**src/rtl/seg_display_ctrl.sv**
```systemverilog
// seg_display_ctrl: multi-digit active-low 7-segment controller.
// Captures a binary value on load and renders it as hex (single cycle) or
// unsigned decimal (sequential double-dabble), with leading-zero blanking,
// overflow dashes and a free-running blink mask on the registered output.
module seg_display_ctrl #(
   parameter int unsigned DIGITS    = 4,
   parameter int unsigned DATA_W    = 16,
   parameter int unsigned BLINK_DIV = 25_000_000
) (
   input  logic                  clk,
   input  logic                  reset_n,
   input  logic                  load,
   input  logic [DATA_W-1:0]     value,
   input  logic                  dec_mode,
   input  logic                  blank_lz,
   input  logic                  blink_en,
   output logic                  busy,
   output logic                  valid,
   output logic [7*DIGITS-1:0]   hex_out
);

   // Number of decimal digits needed to hold 2^w - 1.
   function automatic int unsigned f_dec_digits(input int unsigned w);
      longint unsigned m;
      int unsigned     d;
      m = (longint'(1) << w) - 1;
      d = 1;
      while (m >= 10) begin
         m = m / 10;
         d = d + 1;
      end
      return d;
   endfunction

   localparam int unsigned BCD_D = f_dec_digits(DATA_W);
   localparam int unsigned NW    = 4 * DIGITS;
   localparam int unsigned HW    = (DATA_W > NW) ? DATA_W : NW;
   localparam int unsigned BW    = (4 * BCD_D > NW) ? 4 * BCD_D : NW;
   localparam int unsigned DDW   = 4 * BCD_D + DATA_W;
   localparam int unsigned IW    = $clog2(DATA_W);
   localparam int unsigned CW    = $clog2(BLINK_DIV + 1);

   typedef enum logic [1:0] {
      IDLE = 2'd0,
      CONV = 2'd1,
      EMIT = 2'd2
   } state_t;

   // Active-low glyph for one nibble, segment order {g,f,e,d,c,b,a}.
   function automatic logic [6:0] f_glyph(input logic [3:0] nib);
      logic [6:0] g;
      case (nib)
         4'h0: g = 7'h40;
         4'h1: g = 7'h79;
         4'h2: g = 7'h24;
         4'h3: g = 7'h30;
         4'h4: g = 7'h19;
         4'h5: g = 7'h12;
         4'h6: g = 7'h02;
         4'h7: g = 7'h78;
         4'h8: g = 7'h00;
         4'h9: g = 7'h18;
         4'hA: g = 7'h08;
         4'hB: g = 7'h03;
         4'hC: g = 7'h27;
         4'hD: g = 7'h21;
         4'hE: g = 7'h06;
         default: g = 7'h0E;
      endcase
      return g;
   endfunction

   // Full display image from a digit vector; overflow forces dashes and
   // suppresses blanking, digit 0 is never blanked.
   function automatic logic [7*DIGITS-1:0] f_render(
      input logic [NW-1:0] nibs,
      input logic          ovf,
      input logic          blz
   );
      logic [7*DIGITS-1:0] img;
      logic                lead;
      logic [3:0]          nib;
      int unsigned         idx;
      img  = '1;
      lead = 1'b1;
      for (int unsigned k = DIGITS; k > 0; k--) begin
         idx = k - 1;
         nib = nibs[4*idx +: 4];
         if (ovf) begin
            img[7*idx +: 7] = 7'h3F;
         end else if (blz && lead && (nib == 4'h0) && (idx != 0)) begin
            img[7*idx +: 7] = 7'h7F;
         end else begin
            img[7*idx +: 7] = f_glyph(nib);
            lead            = 1'b0;
         end
      end
      return img;
   endfunction

   state_t               r_state;
   state_t               w_state_next;
   logic [DDW-1:0]       r_dd;        // {bcd digits, binary shift register}
   logic [DDW-1:0]       w_dd_adj;
   logic [IW-1:0]        r_iter;
   logic                 r_blz;
   logic [7*DIGITS-1:0]  r_img;
   logic                 r_hex_pend;
   logic [CW-1:0]        r_blink_cnt;
   logic                 r_phase;

   logic [HW-1:0]        w_hex_pad;
   logic                 w_hex_ovf;
   logic [BW-1:0]        w_bcd_pad;
   logic                 w_dec_ovf;
   logic [7*DIGITS-1:0]  w_dec_img;
   logic [7*DIGITS-1:0]  w_show;

   assign busy      = (r_state != IDLE);

   assign w_hex_pad = HW'(value);
   assign w_hex_ovf = |(w_hex_pad >> NW);
   assign w_bcd_pad = BW'(r_dd[DDW-1:DATA_W]);
   assign w_dec_ovf = |(w_bcd_pad >> NW);
   assign w_dec_img = f_render(w_bcd_pad[NW-1:0], w_dec_ovf, r_blz);
   // The decimal image goes straight to the output stage on the EMIT edge,
   // so it is not delayed behind r_img.
   assign w_show    = (r_state == EMIT) ? w_dec_img : r_img;

   // Double-dabble adjust: add 3 to every BCD digit of 5 or more.
   always_comb begin
      w_dd_adj = r_dd;
      for (int unsigned i = 0; i < BCD_D; i++) begin
         if (r_dd[DATA_W + 4*i +: 4] >= 4'd5) begin
            w_dd_adj[DATA_W + 4*i +: 4] = r_dd[DATA_W + 4*i +: 4] + 4'd3;
         end
      end
   end

   // FSM state register.
   always_ff @(posedge clk) begin
      if (!reset_n) begin
         r_state <= IDLE;
      end else begin
         r_state <= w_state_next;
      end
   end

   // FSM next-state: decimal loads run DATA_W iterations then one EMIT cycle.
   always_comb begin
      w_state_next = r_state;
      case (r_state)
         IDLE: begin
            if (load && dec_mode) begin
               w_state_next = CONV;
            end
         end
         CONV: begin
            if (r_iter == IW'(DATA_W - 1)) begin
               w_state_next = EMIT;
            end
         end
         EMIT: w_state_next = IDLE;
         default: w_state_next = IDLE;
      endcase
   end

   // Capture, conversion datapath and stored image.
   always_ff @(posedge clk) begin
      if (!reset_n) begin
         r_dd       <= '0;
         r_iter     <= '0;
         r_blz      <= 1'b0;
         r_img      <= '1;
         r_hex_pend <= 1'b0;
      end else begin
         r_hex_pend <= 1'b0;
         case (r_state)
            IDLE: begin
               if (load) begin
                  if (dec_mode) begin
                     r_dd   <= {{(4*BCD_D){1'b0}}, value};
                     r_iter <= '0;
                     r_blz  <= blank_lz;
                  end else begin
                     r_img      <= f_render(w_hex_pad[NW-1:0], w_hex_ovf, blank_lz);
                     r_hex_pend <= 1'b1;
                  end
               end
            end
            CONV: begin
               r_dd   <= w_dd_adj << 1;
               r_iter <= r_iter + IW'(1);
            end
            EMIT: begin
               r_img <= w_dec_img;
            end
            default: ;
         endcase
      end
   end

   // Free-running blink divider; phase toggles on every wrap.
   always_ff @(posedge clk) begin
      if (!reset_n) begin
         r_blink_cnt <= '0;
         r_phase     <= 1'b0;
      end else if (r_blink_cnt == CW'(BLINK_DIV - 1)) begin
         r_blink_cnt <= '0;
         r_phase     <= ~r_phase;
      end else begin
         r_blink_cnt <= r_blink_cnt + CW'(1);
      end
   end

   // Registered output stage: blink mask over the current image, valid pulse.
   always_ff @(posedge clk) begin
      if (!reset_n) begin
         hex_out <= '1;
         valid   <= 1'b0;
      end else begin
         hex_out <= (blink_en && r_phase) ? '1 : w_show;
         valid   <= (r_state == EMIT) || r_hex_pend;
      end
   end

endmodule
```
**config.mk**
```make
export PLATFORM = asap7
export DESIGN_NAME = seg_display_ctrl
export DESIGN_NICKNAME = d
export VERILOG_FILES = /design/src/rtl/seg_display_ctrl.sv
export SDC_FILE = /design/constraint.sdc
export NUM_CORES = 1
export LEC_CHECK = 0
export BUFFER_PORTS_ARGS = -buffer_cell BUFx2_ASAP7_75t_R
export CAP_MARGIN = 10
export CELL_PAD_IN_SITES_DETAIL_PLACEMENT = 2
export CELL_PAD_IN_SITES_GLOBAL_PLACEMENT = 2
export CORE_UTILIZATION = 44
export CORNER = TC
export DETAILED_ROUTE_END_ITERATION = 7
export PLACE_DENSITY = 0.95
export SYNTH_ARGS = -nofsm -noshare
export SYNTH_HDL_FRONTEND = slang
export SYNTH_SLANG_ARGS = --single-unit
```
**constraint.sdc**
```tcl
# times in ps, capacitances in fF
create_clock -name clk -period 1000 [get_ports clk]
set_input_delay 50 -clock clk [delete_from_list [all_inputs] [get_ports clk]]
set_output_delay 50 -clock clk [all_outputs]
set_load 0.5 [all_outputs]
```
==> results.yml, run 1 <==
clocking:
  clock_path_buffers: 2
  cts_tree: "built"
  h-tree-depth: 4
  cts_setup_buffers: 0
  clk_latency_ps: 86
  cts-resized-gates: 0
  cts.sinks: 155
  cts_root_buffer: "BUFx4"
  hold_buffers: 0
  numCtsBuffers: 17
  clkTransAtPathRegs_ps: 17
sta:
  fin_crit_ps: 583
  tightest_slew_ps: 214
  setup_violations: 0
  fmax_ghz: 1.71
  post-route-period-util: 0.583
  finalHoldViolCount: 0
  finClkSkew_ps: 6.12
  tns_ps: 0
  slew_headroom: 0.331
  rsz0062_at_grt: "no"
  drv_slew: 0
global_routing:
  grt_overflow: 0
  grt_usage: 0.103
  grt_max_degree: 45
  grt_pass1_wl_um: 4620
  grt_pass1_vias: 8752
detailed_routing:
  via_count: 9120
  m4_length_um: 186
  firstDrtPassIters: 4
  wirelength_um: 2960
  drtIter0Drc: 275
  drtAntennaViolNets: 0
  wl_per_cell_um: 2.63
  via_per_inst: 8.10
  wl_m3_um: 1600
  maxUsedRoutingLayer: "M5"
  drc: 0
  wl_m2_um: 1130
synth:
  synth_fa_ha_area_frac: 0.00317
  yosys_warnings: 1
  ys_seq_area_frac: 0.364
  synthArstFlopShare: 0
  ys_types: 35
  synthesis.area_um2: 124
  ys_seq_elements: 155
  synth_comb_area_leader: "compound AO/OA/AOI/OAI gates"
  post_synth_inst_count: 993
  syn_area_per_cell_um2: 0.125
  synthXorXnorAreaFrac: 0.0232
  synth_compound_area_frac: 0.299
  yosys.area_share.simple: 0.232
  ys.flop_type: "DFFHQNx1"
  syn_nets: 1015
setup_path:
  crit_fanout: 30
  critical_path.cell_chain: "INVx1 > AO21x1 > BUFx3 > AO32x1 > OA21x2 > OR3x1 > OA211x2"
  setup.worst_path.class: "flop to flop"
  timing.critical_path.buf_inv: 2
  start_kind: "flop"
  worstPathArrival_ps: 660
  cp-startpoint: "r_state[1]$_SDFFE_PN0P_"
  required_ps: 1077
  max_stage_delay_ps: 138
  worstReg2RegStart: "r_state[1]$_SDFFE_PN0P_"
  slowest_stage: "DFFHQNx1"
  cpLargestDelayFamily: "compound AO/OA/AOI/OAI gates"
  end_kind: "flop"
pwr:
  power.switching_mw: 0.113
  p_leak_nw: 121
  intPower_mw: 0.319
  pwr-share-comb: 0.110
  power.share.switching: 0.262
  powerDensity_nw_per_um2: 3250
  ir_drop_mv: 0.989
  p_clk_frac: 0.436
  seq_power_share: 0.454
cells_and_area:
  areaGrowthSynthToFinish_pct: 6.95
  layout-drive-gt1-share: 0.283
  nNetsFinal: 1013
  seqCellArea_um2: 45.2
  nFillCells: 1689
  multi_input_area_um2: 69.2
  antennaDiodeCount: 0
  fin_cells: 1126
die:
  dieWidth_um: 18.8
  die-area_um2: 354
  start_util: 0.451
  core_um2: 276
  fp.dieH_um: 18.8
  io_pins: 52
  num_rows: 61
run:
  drv_cap: 0
place:
  portBuffers: 51
  gp_congestion: 0.567
  dp_hpwl_um: 1970
  dp_cells: 1094
min_path:
  min_from: "value[0]"
  hold_class: "input pin to flop"
status:
  outcome: "completed"
## stage by stage
stage,setup WS (ps),hold slack [ps],utilization,power (mW),instance area [um2]
final,417,19.9,0.482,0.432,133
after CTS,419,17.8,0.482,0.434,133
after global placement,415,51.4,0.458,0.249,126
after floorplan,637,48.4,-,0.243,124
after detailed placement,426,51.2,0.459,0.250,126
after global routing,395,16.1,0.482,0.441,133
## per-layer routing
layer,vias to the layer above,GRT usage
M2,5156,0.229
M6,0,0
M1,3511,-
M4,48,0.0190
M5,0,0.0184
M3,405,0.229
M7,-,0
## final cells by class
| cell class | count | share of cell area |
|---|---|---|
| multi-input combinational | 664 | 0.521 |
| sequential | 155 | 0.340 |
| clock buffer | 22 | 0.0359 |
| timing repair buffer | 57 | 0.0324 |
| inverter | 96 | 0.0316 |
| tap | 122 | 0.0268 |
| clock inverter | 10 | 0.0127 |
## power groups by stage
stage               clock (mW)  sequential (mW)  combinational [mW]
floorplan                    0            0.201              0.0412
global placement             0            0.203              0.0462
detailed placement           0            0.203              0.0471
CTS                      0.189            0.197              0.0476
global route             0.195            0.196              0.0499
finish                   0.188            0.196              0.0476
## path summary, 6_finish.rpt
kind,depth (start not counted),slack [ps],end
max,7,417,flop
min,3,20,r_dd[0]$_SDFFE_PN0P_
max reg2reg,7,417,flop
min reg2reg,1,49,valid$_SDFF_PN0_
## worst reg2reg max path, stage by stage, from the launching register on
cell,delay [ps]
DFFHQNx1,138
INVx1,117
AO21x1,88
BUFx3,60
AO32x1,73
OA21x2,35
OR3x1,29
OA211x2,36
## cell usage in the layout (no fill, tap or decap), types with 17 or more instances in the layout
| cell type | synthesis | layout |
|---|---|---|
| NOR2x1 | 25 | 25 |
| AND3x1 | 65 | 65 |
| AND2x2 | 53 | 53 |
| OR2x2 | 17 | 17 |
| AO32x1 | 20 | 20 |
| OA211x2 | 51 | 51 |
| AOI211x1 | 18 | 18 |
| BUFx2 | 78 | 51 |
| INVx1 | 96 | 96 |
| OR3x1 | 36 | 36 |
| OA21x2 | 42 | 42 |
| OAI21x1 | 31 | 31 |
| DFFHQNx1 | 155 | 155 |
| NAND2x1 | 79 | 79 |
| AO21x1 | 98 | 98 |
| BUFx10 | 0 | 18 |
| AO22x1 | 17 | 17 |
## synthesized netlist by cell type (all sizes together) (3+ instances only)
master	number	area, um2
MAJ	3	0.394
OR5	10	1.17
AO22	17	2.23
INV	96	4.20
OR4	15	1.53
OR3	36	3.15
DFFHQN	155	45.2
AND4	10	1.02
OA22	7	1.02
OAI22	5	0.729
XOR2	7	1.12
OA211	51	5.95
BUF	78	5.69
AND2	54	4.78
XNOR2	11	1.76
NOR2	25	2.19
NAND2	79	6.91
AO21	98	8.57
OAI21	31	3.62
AOI21	16	1.87
OR2	17	1.49
AND3	65	5.69
OA21	42	4.29
AO32	20	2.33
AOI211	18	3.15
AO221	13	1.90
AOI221	3	0.612
## cells by family after synthesis
family,count (synthesis)
xor+xnor,18
compound gates,326
simple gates,317
buf+inv,174
flops,155
fa+ha+maj,3
Note: power is estimated with default switching activity, not from simulation.
==> inputs of run 2 (changes only) <==
--- a/config.mk
+++ b/config.mk
@@ -5,14 +5,15 @@
 export SDC_FILE = /design/constraint.sdc
 export NUM_CORES = 1
 export LEC_CHECK = 0
+export ABC_AREA = 1
 export BUFFER_PORTS_ARGS = -buffer_cell BUFx2_ASAP7_75t_R
 export CAP_MARGIN = 10
 export CELL_PAD_IN_SITES_DETAIL_PLACEMENT = 2
 export CELL_PAD_IN_SITES_GLOBAL_PLACEMENT = 2
-export CORE_UTILIZATION = 44
+export CORE_UTILIZATION = 40
 export CORNER = TC
 export DETAILED_ROUTE_END_ITERATION = 7
-export PLACE_DENSITY = 0.95
+export PLACE_DENSITY = 0.89
 export SYNTH_ARGS = -nofsm -noshare
 export SYNTH_HDL_FRONTEND = slang
 export SYNTH_SLANG_ARGS = --single-unit
==> constraint.sdc (replaced) <==
# times in ps, capacitances in fF
create_clock -name clk -period 582 [get_ports clk]
set_input_delay 29.1 -clock clk [delete_from_list [all_inputs] [get_ports clk]]
set_output_delay 29.1 -clock clk [all_outputs]
set_load 0.5 [all_outputs]
==> results.yml, run 2 <==
status:
  outcome: "completed"
synth:
  yosysMostFrequentCell: "DFFHQNx1"
  synth_common_cells: "DFFHQNx1, NAND2x1, INVx1"
  ys_seq_elements: 155
  post_synth_inst_count: 1098
  ys.flop_type: "DFFHQNx1"
  ys_seq_area_frac: 0.342
  syn_nets: 1120
  synthArstFlopShare: 0
  yosys-top-cells-area: "DFFHQNx1, NAND2x1, AOI21x1"
  syn_area_per_cell_um2: 0.120
  synthesis.area_um2: 132
  synth_top_area_frac: 0.342
  ys_types: 39
  synth.largest_area_cell: "DFFHQNx1"
  yosys_warnings: 1
pwr:
  ir_drop_mv: 2.13
  p_leak_nw: 127
  powerDensity_nw_per_um2: 5150
detailed_routing:
  wirelength_um: 2910
  wl_m3_um: 1550
  via_per_inst: 7.05
  firstDrtPassIters: 4
  m4_length_um: 136
  drtAntennaViolNets: 0
  drc: 0
  wl_per_cell_um: 2.26
  wl_m2_um: 1180
  via_count: 9071
  drtIter0Drc: 189
place:
  dp_slack_ps: 167
  gp_congestion: 0.551
  dp_hpwl_um: 2160
  portBuffers: 51
global_routing:
  grt_usage: 0.0885
  grt_max_degree: 48
  grt_pass1_vias: 9048
  grt_pass1_wl_um: 4630
  grt_overflow: 0
die:
  fp.dieH_um: 20.2
  core_um2: 328
  dieWidth_um: 20.2
  io_pins: 52
  die-area_um2: 407
  num_rows: 67
  start_util: 0.403
sta:
  slew_headroom: 0.414
  fmax_ghz: 2.40
  finClkSkew_ps: 7.13
  fin_ws_ps: 165
  rsz0062_at_grt: "no"
  post-route-period-util: 0.716
  drv_slew: 0
  setup_violations: 0
  fin_crit_ps: 417
  finalHoldViolCount: 0
  tns_ps: 0
  tightest_slew_ps: 187
setup_path:
  cp-startpoint: "r_state[0]$_SDFFE_PN0P_"
  worstReg2RegStart: "r_state[0]$_SDFFE_PN0P_"
  setup.worst_path.class: "flop to flop"
  start_kind: "flop"
  crit_fanout: 47
  required_ps: 652
  worstPathArrival_ps: 487
  rrSetupSlack_ps: 165
  end_kind: "flop"
cells_and_area:
  areaGrowthSynthToFinish_pct: 8.25
  antennaDiodeCount: 0
  layout-drive-gt1-share: 0.220
  final_common_cell: "DFFHQNx1"
  mostFrequentLayoutCells: "DFFHQNx1, NAND2x1, INVx1"
  fin_util: 0.436
  nNetsFinal: 1161
clocking:
  cts_setup_buffers: 0
  h-tree-depth: 4
  clk_latency_ps: 88
  cts_tree: "built"
  clock_path_buffers: 2
  numCtsBuffers: 17
  clkTransAtPathRegs_ps: 17
  cts_root_buffer: "BUFx4"
  cts.sinks: 155
min_path:
  min_from: "value[11]"
  hold_class: "input pin to flop"
run:
  drv_cap: 0
[run 2: cell types whose count changed after synthesis, sizes merged, moves of 45 or more]
cell   previous run  this run
OAI21            31        82
INV              96       154
NAND2            79       148
OA211            51         6
NOR2             25       105
AOI21            16        84
[run 2: kinds of logic after synthesis]
group                    Yosys count  share of synthesized area
AND/OR/NAND/NOR                  402                      0.287
AO/OA/AOI/OAI                    313                      0.262
buffers and inverters            210                     0.0876
flip-flops                       155                      0.342
XOR/XNOR                          17                     0.0206
adder cells (fa/ha/maj)            1                   0.000993
[run 2: final cells by class]
| type | count | area [um2] |
|---|---|---|
| tap | 134 | 3.91 |
| inverter | 154 | 7.00 |
| sequential | 155 | 45.2 |
| fill | 2106 | 185 |
| clock buffer | 23 | 4.71 |
| timing repair buffer | 78 | 5.79 |
| multi-input combinational | 733 | 75.4 |
| clock inverter | 9 | 1.08 |
[run 2: timing repair]
item | in CTS | in global routing
hold buffers | 16 | 4
resized for setup | 0 | 0
endpoints found under the hold margin | 12 | 4
[run 2: power breakdown]
group,internal [mW],switching (mW),total [mW]
Sequential,0.330,0.00677,0.337
Combinational,0.0377,0.0526,0.0904
Clock,0.177,0.133,0.310
[run 2: layer usage]
metal	track usage	vias to the layer above	part of all wire
M6	0	0	0
M2	0.198	5125	0.41
M5	0.0173	2	0.014
M3	0.195	248	0.53
M1	-	3653	-
M7	0	-	0
M4	0.0159	43	0.047
[run 2: worst max-delay path, cell delays in order, from the launching register on]
cell      delay (ps)
DFFHQNx1          76
INVx2             27
NAND2x2           20
BUFx3             77
OR2x2             47
NOR2x1            11
OAI21x1           42
OAI21x1           39
AOI21x1           22
NOR2x1            15
NAND2x1           15
[run 2: path summary, 6_finish.rpt]
| check | endpoint | depth (start not counted) |
|---|---|---|
| setup / recovery | flop | 10 |
| hold / removal | r_dd[11]$_SDFFE_PN0P_ | 4 |
| setup reg to reg | flop | 10 |
| hold reg to reg | valid$_SDFF_PN0_ | 1 |
[run 2: metrics by stage]
step / instances / cell area, um2 / power [mW] / hold WS (ps)
after CTS: 1282 / 143 / 0.740 / 0.185
after detailed placement: 1234 / 136 / 0.436 / 51.8
after global routing: 1286 / 143 / 0.754 / 2.92
final: 1286 / 143 / 0.737 / 5.28
after global placement: 1234 / 136 / 0.434 / 52.0
after floorplan: 1098 / 132 / 0.422 / 32.7
==> inputs of run 3 (changes only) <==
--- a/config.mk
+++ b/config.mk
@@ -10,10 +10,10 @@
 export CAP_MARGIN = 10
 export CELL_PAD_IN_SITES_DETAIL_PLACEMENT = 2
 export CELL_PAD_IN_SITES_GLOBAL_PLACEMENT = 2
-export CORE_UTILIZATION = 40
+export CORE_UTILIZATION = 37
 export CORNER = TC
 export DETAILED_ROUTE_END_ITERATION = 7
-export PLACE_DENSITY = 0.89
+export PLACE_DENSITY = 0.87
 export SYNTH_ARGS = -nofsm -noshare
 export SYNTH_HDL_FRONTEND = slang
 export SYNTH_SLANG_ARGS = --single-unit
==> constraint.sdc (replaced) <==
# times in ps, capacitances in fF
create_clock -name clk -period 340 [get_ports clk]
set_input_delay 17 -clock clk [delete_from_list [all_inputs] [get_ports clk]]
set_output_delay 17 -clock clk [all_outputs]
set_load 0.5 [all_outputs]
==> results.yml, run 3 (synthesis results as in run 2) <==
status:
  outcome: "completed"
cells_and_area:
  final_common_cell: "DFFHQNx1"
  fin_cells: 1329
  layout-drive-gt1-share: 0.247
  stdcell_area_um2: 147
  antennaDiodeCount: 0
  nNetsFinal: 1201
  mostFrequentLayoutCells: "DFFHQNx1, NAND2x1, INVx1"
  areaGrowthSynthToFinish_pct: 11.4
  nFillCells: 2189
  fin_util: 0.419
die:
  dieWidth_um: 20.9
  core_um2: 351
  fp.dieH_um: 20.9
  start_util: 0.376
  io_pins: 52
  num_rows: 69
  die-area_um2: 437
clocking:
  clkTransAtPathRegs_ps: 17
  clock_path_buffers: 2
  h-tree-depth: 4
  cts.sinks: 155
  numCtsBuffers: 17
  cts_root_buffer: "BUFx4"
  cts_tree: "built"
  clk_latency_ps: 88
detailed_routing:
  via_count: 9046
  via_per_inst: 6.81
  wirelength_um: 2900
  drtIter0Drc: 132
  drc: 0
  drtAntennaViolNets: 0
  firstDrtPassIters: 4
  wl_per_cell_um: 2.18
sta:
  timing.hold.ws_ps: 6.22
  finalHoldViolCount: 0
  post-route-period-util: 0.955
  tightest_slew_ps: 117
  finClkSkew_ps: 6.30
  slew_headroom: 0.634
  drv_slew: 0
  fmax_ghz: 3.08
  tns_ps: 0
  rsz0062_at_grt: "no"
  fin_crit_ps: 325
  setup_violations: 0
  fin_ws_ps: 15.4
place:
  gp_congestion: 0.552
  dp_hpwl_um: 2190
  dp_cells: 1261
  portBuffers: 51
  placedInstanceArea_um2: 138
  dp_slack_ps: -2.49
setup_path:
  end_kind: "flop"
  setup.worst_path.class: "flop to flop"
  crit_fanout: 7
  worstPathArrival_ps: 398
  start_kind: "flop"
  required_ps: 413
global_routing:
  grt_usage: 0.0832
  grt_pass1_vias: 9238
  grt_overflow: 0
  grt_pass1_wl_um: 4650
  grt_max_degree: 48
pwr:
  finalPower_mw: 1.31
  ir_drop_mv: 3.29
  powerDensity_nw_per_um2: 8900
  p_leak_nw: 134
min_path:
  hold_class: "input pin to flop"
run:
  drv_cap: 0
-- run 3: changes by cell type in the layout (fill, tap and decap cells not counted), sizes merged --
cell and change:
BUF +40, INV -1
-- run 3: area by class of cell --
class,count,area [um2],area share
repair buffers,118,9.40,0.0639
clock buffers,23,5.26,0.0357
clock inverters,8,0.991,0.00673
inverters,154,7.00,0.0475
multi-input cells,733,75.4,0.512
well taps,138,4.02,0.0273
flip-flops and latches,155,45.2,0.307
-- run 3: path summary, 6_finish.rpt --
kind                                               from               endpoint  slack (ps)  depth (start not counted)
worst min register to register    r_hex_pend$_SDFF_PN0_       valid$_SDFF_PN0_          50                          1
worst min-delay path                          value[15]  r_dd[15]$_SDFFE_PN0P_           6                          5
worst max register to register  r_state[1]$_SDFFE_PN0P_                   flop          15                          9
worst max-delay path            r_state[1]$_SDFFE_PN0P_                   flop          15                          9
-- run 3: repair_timing --
action / CTS / global route
resized for setup: 1 / 2
hold endpoints to repair: 40 / 0
hold buffers: 36 / 0
cloned: 0 / 0
endpoints found under the setup margin: 5 / 12
setup buffers: 0 / 1
-- run 3: where the power goes --
group / internal [mW] / total [mW] / switching (mW) / leakage (nW)
clock: 0.342 / 0.573 / 0.231 / 8.99
combinational: 0.0702 / 0.162 / 0.0917 / 91.3
sequential: 0.564 / 0.575 / 0.0111 / 34.0
total: 0.976 / 1.31 / 0.334 / 134
-- run 3: worst max-delay path: stages, from the launching register on --
cell and delay, ps:
DFFHQNx2 77, BUFx3 30, INVx2 15, NOR2x2 15, NAND2x2 18, INVx2 23, AOI21x1 49, INVx3 24
NAND2x1 27, AND3x1 31
-- run 3: routing by layer --
layer	routed length, um	track usage	share of wire	vias up
M4	102	0.0177	0.035	34
M6	0	0	0	0
M3	1590	0.190	0.55	222
M1	-	-	-	3732
M5	35	0.0144	0.012	0
M2	1170	0.177	0.40	5058
M7	0	0	0	-
